$ cat config.mk
export PLATFORM = ihp-sg13g2
export DESIGN_NAME = stream_demux_qos
export DESIGN_NICKNAME = d
export VERILOG_FILES = /design/src/rtl/stream_qos_pkg.sv /design/src/rtl/stream_skid_slice.sv /design/src/rtl/stream_demux_qos.sv
export SDC_FILE = /design/constraint.sdc
export NUM_CORES = 1
export LEC_CHECK = 0
export ABC_AREA = 0
export BUFFER_PORTS_ARGS = -buffer_cell sg13g2_buf_2
export CAP_MARGIN = 20
export CORE_MARGIN = 35
export CORE_UTILIZATION = 45
export DETAILED_ROUTE_END_ITERATION = 7
export GPL_TIMING_DRIVEN = 0
export PLACE_DENSITY = 0.8
export SLEW_MARGIN = 5
export SYNTH_ARGS = -nofsm -noshare
export SYNTH_HDL_FRONTEND = slang
export SYNTH_HIERARCHICAL = 1
export SYNTH_SLANG_ARGS = --single-unit
$ cat constraint.sdc
create_clock -name clk_i -period 1.2 [get_ports clk_i]
set_input_delay 0.24 -clock clk_i [delete_from_list [all_inputs] [get_ports clk_i]]
set_output_delay 0.24 -clock clk_i [all_outputs]
set_load 0.02 [all_outputs]
$ cat src/rtl/stream_qos_pkg.sv
// Shared types and constants for the QoS stream demultiplexer and its output slices.
package stream_qos_pkg;

    // Default beat field widths; the top's width parameters take these as defaults.
    localparam int DATA_W     = 8;
    localparam int QOS_W      = 4;
    localparam int DROP_CNT_W = 16;

    // Packet-routing state of the demultiplexer.
    typedef enum logic [1:0] {
        IDLE,  // next accepted beat starts a packet
        PASS,  // forwarding the rest of a packet to the locked destination
        DROP   // discarding the rest of a packet with an out-of-range id
    } demux_state_t;

    // One stream beat as held by an output slice.
    typedef struct packed {
        logic [DATA_W-1:0] data;
        logic [QOS_W-1:0]  qos;
        logic              last;
    } beat_t;

endpackage

$ cat src/rtl/stream_skid_slice.sv
// Two-entry registered skid slice: the head entry drives the output, the skid entry
// catches the beat accepted while the output is stalled. The upstream ready is a
// flop, so there is no combinational path from the downstream ready back upstream.
module stream_skid_slice
    import stream_qos_pkg::*;
#(
    parameter type slice_beat_t = beat_t
) (
    input  logic        clk_i,
    input  logic        rst_n,
    input  logic        push,
    input  slice_beat_t push_beat,
    output logic        rdy,
    output logic        valid,
    input  logic        ready,
    output slice_beat_t beat
);

    logic [1:0]  count_q;
    logic [1:0]  count_d;
    logic        rdy_q;
    logic        pop;
    slice_beat_t head_q;
    slice_beat_t skid_q;

    assign valid = (count_q != 2'd0);
    assign pop   = valid && ready;
    assign rdy   = rdy_q;
    assign beat  = head_q;

    // Occupancy after this cycle's push/pop; a push is only issued while rdy is high.
    always_comb begin
        // NOTE: every variable assigned here gets a default first, so no path leaves it unassigned and no latch is inferred.
        count_d = count_q;
        case (count_q)
            2'd0: if (push) count_d = 2'd1;
            2'd1: begin
                if (push && !pop)      count_d = 2'd2;
                else if (!push && pop) count_d = 2'd0;
            end
            default: if (pop) count_d = 2'd1;
        endcase
    end

    // Occupancy, registered not-full flag and the two beat entries.
    always_ff @(posedge clk_i or negedge rst_n) begin
        if (!rst_n) begin
            count_q <= 2'd0;
            rdy_q   <= 1'b1;
            // NOTE: the data entries are reset too, because the outputs must read as zero straight out of reset.
            head_q  <= '0;
            skid_q  <= '0;
        end else begin
            // NOTE: sequential state uses non-blocking assignments so every flop samples pre-edge values.
            count_q <= count_d;
            rdy_q   <= (count_d != 2'd2);
            if (push && ((count_q == 2'd0) || ((count_q == 2'd1) && pop))) begin
                head_q <= push_beat;
            end else if (pop && (count_q == 2'd2)) begin
                head_q <= skid_q;
            end
            if (push && (count_q == 2'd1) && !pop) begin
                skid_q <= push_beat;
            end
        end
    end

endmodule

$ cat src/rtl/stream_demux_qos.sv
// Packet-aware 1-to-N stream demultiplexer: routes each packet, whole and in order,
// to the output named by the id of its first beat; packets with an out-of-range id
// are swallowed and counted.
module stream_demux_qos
    import stream_qos_pkg::*;
#(
    parameter int T_DATA_WIDTH = DATA_W,
    parameter int T_QOS__WIDTH = QOS_W,
    parameter int STREAM_COUNT = 2,
    parameter int T_ID___WIDTH = $clog2(STREAM_COUNT)
) (
    input  logic                                     clk_i,
    input  logic                                     rst_n,
    input  logic [T_DATA_WIDTH-1:0]                  s_data_i,
    input  logic [T_QOS__WIDTH-1:0]                  s_qos_i,
    input  logic [T_ID___WIDTH-1:0]                  s_id_i,
    input  logic                                     s_last_i,
    input  logic                                     s_valid_i,
    output logic                                     s_ready_o,
    output logic [STREAM_COUNT-1:0][T_DATA_WIDTH-1:0] m_data_o,
    output logic [STREAM_COUNT-1:0][T_QOS__WIDTH-1:0] m_qos_o,
    output logic [STREAM_COUNT-1:0]                  m_last_o,
    output logic [STREAM_COUNT-1:0]                  m_valid_o,
    input  logic [STREAM_COUNT-1:0]                  m_ready_i,
    output logic [DROP_CNT_W-1:0]                    drop_cnt_o
);

    typedef struct packed {
        logic [T_DATA_WIDTH-1:0] data;
        logic [T_QOS__WIDTH-1:0] qos;
        logic                    last;
    } lane_beat_t;

    demux_state_t            state_q;
    demux_state_t            state_d;
    logic [T_ID___WIDTH-1:0] dest_q;
    logic [T_ID___WIDTH-1:0] dest_d;
    logic [T_ID___WIDTH-1:0] route_id;
    logic                    route_en;
    logic                    drop_inc;
    logic                    id_in_range;
    logic [DROP_CNT_W-1:0]   drop_cnt_q;
    logic [STREAM_COUNT-1:0] slice_rdy;
    logic [STREAM_COUNT-1:0] push;
    lane_beat_t              in_beat;
    lane_beat_t              out_beat [STREAM_COUNT];

    assign id_in_range = (int'(s_id_i) < STREAM_COUNT);
    assign in_beat     = '{data: s_data_i, qos: s_qos_i, last: s_last_i};
    assign drop_cnt_o  = drop_cnt_q;

    // Routing state, locked destination and saturating drop counter.
    always_ff @(posedge clk_i or negedge rst_n) begin
        if (!rst_n) begin
            state_q    <= IDLE;
            dest_q     <= '0;
            drop_cnt_q <= '0;
        end else begin
            state_q <= state_d;
            dest_q  <= dest_d;
            if (drop_inc && (drop_cnt_q != '1)) begin
                drop_cnt_q <= drop_cnt_q + DROP_CNT_W'(1);
            end
        end
    end

    // Next state, input ready and beat routing; ready only looks at registered slice flags.
    always_comb begin
        state_d   = state_q;
        dest_d    = dest_q;
        s_ready_o = 1'b1;
        route_en  = 1'b0;
        route_id  = dest_q;
        drop_inc  = 1'b0;
        case (state_q)
            IDLE: begin
                route_id = s_id_i;
                if (id_in_range) begin
                    s_ready_o = slice_rdy[s_id_i];
                    if (s_valid_i && slice_rdy[s_id_i]) begin
                        route_en = 1'b1;
                        if (!s_last_i) begin
                            state_d = PASS;
                            dest_d  = s_id_i;
                        end
                    end
                end else if (s_valid_i) begin
                    drop_inc = 1'b1;
                    if (!s_last_i) state_d = DROP;
                end
            end
            PASS: begin
                s_ready_o = slice_rdy[dest_q];
                if (s_valid_i && slice_rdy[dest_q]) begin
                    route_en = 1'b1;
                    if (s_last_i) state_d = IDLE;
                end
            end
            DROP: begin
                if (s_valid_i && s_last_i) state_d = IDLE;
            end
            default: state_d = IDLE;
        endcase
    end

    for (genvar k = 0; k < STREAM_COUNT; k++) begin : g_lane
        assign push[k] = route_en && (route_id == T_ID___WIDTH'(k));

        stream_skid_slice #(
            .slice_beat_t(lane_beat_t)
        ) u_slice (
            .clk_i    (clk_i),
            .rst_n    (rst_n),
            .push     (push[k]),
            .push_beat(in_beat),
            .rdy      (slice_rdy[k]),
            .valid    (m_valid_o[k]),
            .ready    (m_ready_i[k]),
            .beat     (out_beat[k])
        );

        assign m_data_o[k] = out_beat[k].data;
        assign m_qos_o[k]  = out_beat[k].qos;
        assign m_last_o[k] = out_beat[k].last;
    end

endmodule
[Word-level counts from Yosys, hierarchy flattened]
Index checks and enable logic that the tools add are counted.
Storage, ports and cells
  register bits after elaboration: 61
  bits of input ports: 19
  output and inout bits: 45
  word-level logic and storage cells: 100
Operators by class
  magnitude comparators: 2
  eq/ne operators: 13
  multiplexer cells: 29
  bitwise logic cells: 2
  reductions and logical operators: 36
Operators by type and width (number)
  $mux W13: 4
  $mux W2: 13
  $logic_and A1 B1 Y1: 21
  $ne A2 B2 Y1 const B: 7
  $pmux W2 S2: 2
  $reduce_bool A2 Y1: 4
  $mux W1: 7
  $eq A2 B1 Y1 const B: 3
  $eq A2 B2 Y1 const B: 3
  $logic_not A2 Y1: 3
  $pmux W2 S3: 1
  $reduce_and A5 Y1: 1
  $logic_not A1 Y1: 4
  $lt A1 B2 Y1 const B: 2
  $pmux W1 S2: 2
  $reduce_and A3 Y1: 1
  $logic_or A1 B1 Y1: 2
  $not A1 Y1: 2

[Longest topological paths before layout]
  depth in word-level cells: 12
  depth in mapped cells: 9
  gate-level depth less buffers: 6

[By module]
Netlist, hierarchy kept.
By module, submodules not included
  stream_skid_slice: times used 2, cells each 150, area each 2730.6 sq um, sequential area each 1420.7 sq um
  stream_demux_qos: times used 1, cells each 37, area each 395.5 sq um, sequential area each 98.0 sq um

[Least setup slack after synthesis]
OpenSTA, ideal clock, no wires.
  path type: flip-flop to flip-flop
  start point: reg state_q[0]
  end point: reg g_lane[0].u_slice/skid_q[0] in the netlist's numbering
  library setup time: 0.122 ns
  arrival time: 1.171 ns
  data required time: 1.078 ns
  path slack: -0.093 ns
  cell stages (with the launch flop): 9
  buffers on the path: 3
  period minus slack after synthesis: 1.293 ns
  cells stage by stage: dfrbpq_1 > mux2_2 > nor3_1 > buf_8 > nor2b_2 > and2_1 > buf_2 > buf_8 > mux2_1
Between the ends
  cells in the longest elaborated chain, start to end: 6
  elaborated cells on any way between the ends: 8
  classes of those cells: eq/ne (1); mux (2); bitwise (1); reduce/logical (4)
RTL lines
  start: declaration: line stream_demux_qos.sv:34  | demux_state_t state_q;
  start signal: assignment: line stream_demux_qos.sv:59  | state_q <= state_d;
  parallel branches: the longest is 3 deep, another holds $eq A2 B1 Y1
  $logic_and A1 B1 Y1 *: line stream_demux_qos.sv:107  | assign push[k] = route_en && (route_id == T_ID___WIDTH'(k));
  net push[0]: line stream_demux_qos.sv:44  | logic [STREAM_COUNT-1:0] push;
  $logic_and A1 B1 Y1 * (2 in a row): line stream_skid_slice.sv:62  | if (push && (count_q == 2'd1) && !pop) begin
  end signal: assignment: line stream_skid_slice.sv:63  | skid_q <= push_beat;
  end: declaration: line stream_skid_slice.sv:24  | slice_beat_t skid_q;
Mark *: on every way through the listed nets, which the timed path passes.
A chain may end at the register's enable or synchronous reset.

[Worst setup path after layout]
  start point: reg state_q[0]
  end point: reg g_lane[0].u_slice.head_q, in the netlist g_lane[0].u_slice/beat[6]
Between the ends
  cells in the longest elaborated chain, start to end: 6
  elaborated cells on any way between the ends: 9
  classes of those cells: eq/ne (1); mux (3); bitwise (1); reduce/logical (4)
RTL lines
  parallel branches: the longest is 3 deep, another holds $eq A2 B1 Y1
  $logic_and A1 B1 Y1 *: line stream_demux_qos.sv:107
  net push[0]: line stream_demux_qos.sv:44
  $logic_and A1 B1 Y1 *: line stream_skid_slice.sv:57  | if (push && ((count_q == 2'd0) || ((count_q == 2'd1) && pop))) begin
  $mux W13 or $reduce_bool A2 Y1 (tied branches)
  end signal: assignment: line stream_skid_slice.sv:58  | head_q <= push_beat;
  end signal: assignment: line stream_skid_slice.sv:60  | head_q <= skid_q;
  end: declaration: line stream_skid_slice.sv:23  | slice_beat_t head_q;
Marks and branches as above.

==> results.cfg <==
[run_status]
outcome = complete, but fails checks
violations = fanout limit, setup timing

[critical_path]
slowest_delay_ps = 190
crit_type = reg -> reg
cp_num_buf_inv = 3
r2r-start = state_q[0]
cp.required_ps = 1380
worstPathArrival_ps = 1500
critPathTopFamily = buffers and inverters
slowest_stage = dfrbpq_2
cp-end-kind = flip-flop
crit_path_max_fanout = 5
cp_cell_sequence = mux2_2 -> nor3_2 -> buf_8 -> nor2b_2 -> a22oi_1 -> buf_4 -> buf_1 -> a221oi_1
start_kind = flip-flop
startpoint = state_q[0]

[cells_and_area]
finalNetCount = 489
final_cell_area_um2 = 7860
final_core_util_pct = 63.0
area_growth_pct = 34.1
diodes = 0
drive_above_1_share_pct = 24.8

[route]
first_iter_violations = 166
vias = 2895
drc = 0
wl_um = 14400
drt-pass1-iter-count = 5
vias_per_cell = 6.13
wl_metal3_um = 6380
detail_route.wl_per_cell_um = 30.5
wl_metal2_um = 7290
wl_metal4_um = 742
ant_nets = 0

[sta]
finalSetupViolations = 55
skew_ps = 6.41
period_minus_slack_ps = 1330
slew_viol_final = 0
worst_slack_ps = -127
tightest_slew_ps = 261
relSlewSlack_pct = 89.6
period_share_pct = 111
drv_fanout = 1
hold_violations = 0
maxClockFrequency_ghz = 0.754
rsz0062_at_grt = yes
fin_setup_tns_ps = -3950

[synthesis]
yosysMostFrequentCell = dfrbpq_1
synthTopCellsByArea = dfrbpq_1 (50%), mux2_1 (9.6%), a221oi_1 (6.7%), nand3b_1 (6.1%), o21ai_1 (4.5%)
yosys_warnings = 5
seq_area_frac_synth_pct = 50.2
ys.flop_type = dfrbpq_1
synth_common_cells = dfrbpq_1 (60), inv_1 (37), nor2_1 (32), mux2_1 (31), o21ai_1 (29)
synth-seq-cells = 60
avgSynthCellArea_um2 = 17.4
syn_area_um2 = 5860
synth_top_cell_area_share_pct = 50.2
synth_cells = 337
yosysUniqueCellTypes = 23
synth_area_leader_cell = dfrbpq_1

[pwr]
power-per-cell-area_nw_per_um2 = 1040
peakVddDrop_mv = 13.7
power_w = 0.00815
p_leak_nw = 357

[floorplanning]
start_util_pct = 47.0
core-area_um2 = 12500
tap_cells = 0
die_w_um = 184
dieArea_um2 = 33900
fp.dieH_um = 184
ios = 64
rows = 29

[placed_design]
gp_congestion = 0.504
post-place-ws_ps = -431
hpwl_um = 10400
port_buffers = 47
place_area_um2 = 6690

[clock_tree]
hold_buffers = 0
numCtsBuffers = 17
clk_pin_slew_ps = 30
cts_tree = built
cts.path.max_buffers = 2
cts_root_buf = buf_4
clk_latency_ps = 330
htree_levels = 4
cts_sinks = 60

[min_path]
hp-class = in -> reg
holdCritStartpoint = s_id_i

[grt]
grt_pass1_wl_um = 22000
grt_pass1_vias = 2977
grt_max_degree = 17
antenna_found_initial = 0
track_usage_pct = 5.88
overflow = 0

[flow_run]
drv_cap = 0
[final timing paths]
path	to	slack (ps)	cells after the start
max in group asynchronous	g_lane[0].u_slice/beat[6]	340	4
worst max-delay path	g_lane[0].u_slice/beat[6]	-130	8
worst min-delay path	dest_q	130	3
worst min register to register	g_lane[1].u_slice/beat[2]	300	2
worst max register to register	g_lane[0].u_slice/beat[6]	-130	8
min in group asynchronous	g_lane[1].u_slice/skid_q[5]	280	2
[through the flow]
| stage | hold slack, ps | std cells |
|---|---|---|
| floorplan | 287 | 352 |
| CTS | 107 | 473 |
| global placement | 288 | 399 |
| detailed placement | 291 | 429 |
| global route | 104 | 472 |
| finish | 125 | 472 |
[worst reg2reg max path, stage delays in order (launching register included)]
cell	delay (ps)
dfrbpq_2	190
mux2_2	190
nor3_2	100
buf_8	100
nor2b_2	120
a22oi_1	110
buf_4	120
buf_1	70
a221oi_1	160
[logic make-up after synthesis]
| group | after synthesis | share of synthesized area, % |
|---|---|---|
| and+or+nand+nor | 104 | 16.9 |
| buffers and inverters | 77 | 10.4 |
| AOI/OAI and AO/OA | 63 | 12.4 |
| DFF | 60 | 50.2 |
| muxes | 32 | 9.94 |
| other | 1 | 0.124 |
[registers in the layout, summed over array words and instances (netlist names)]
signal	cells
g_lane.u_slice/beat	26
g_lane.u_slice/count_q	4
g_lane.u_slice/skid_q	26
state_q	1
dest_q	1
g_lane.u_slice/rdy	2
[metal layers]
metal / up-vias / global-route usage [%] / share of wire, %
Metal1: 1442 / - / -
Metal2: 1334 / 14.8 / 51
Metal3: 119 / 9.18 / 44
Metal4: 0 / 0.0773 / 5.1
Metal5: - / 0 / 0
[layout by cell type (no fill, tap or decap), drive strengths merged]
cell type and count:
and3 1, tielo 16, a21oi 4, nand2 4, and2 3, dfrbpq 60, mux2 32, a22oi 3
inv 41, nand2b 26, nor2b 7, nand4 1, nor2 32, buf 156, o21ai 29, nand3b 28
a221oi 27, nor3 2
[area by class of cell]
class	count	area, um^2
Buffer	35	501
Fill cell	623	4610
Timing Repair Buffer	104	1330
Clock inverter	4	21.8
Sequential cell	60	2950
Multi-Input combinational cell	199	2320
Inverter	37	227
Tie cell	16	116
Clock buffer	17	392
[power by group]
part           switching, W  internal (W)  total [W]
Sequential         0.000290       0.00388    0.00417
Clock              0.000576       0.00101    0.00159
Combinational       0.00109       0.00130    0.00240
[what timing repair did]
item / CTS / global route
resized for setup: 75 / 14
pin swaps: 23 / 6
endpoints found under the setup margin: 58 / 58
setup buffers: 26 / 3
No activity file was read; power rests on OpenSTA's default activity.
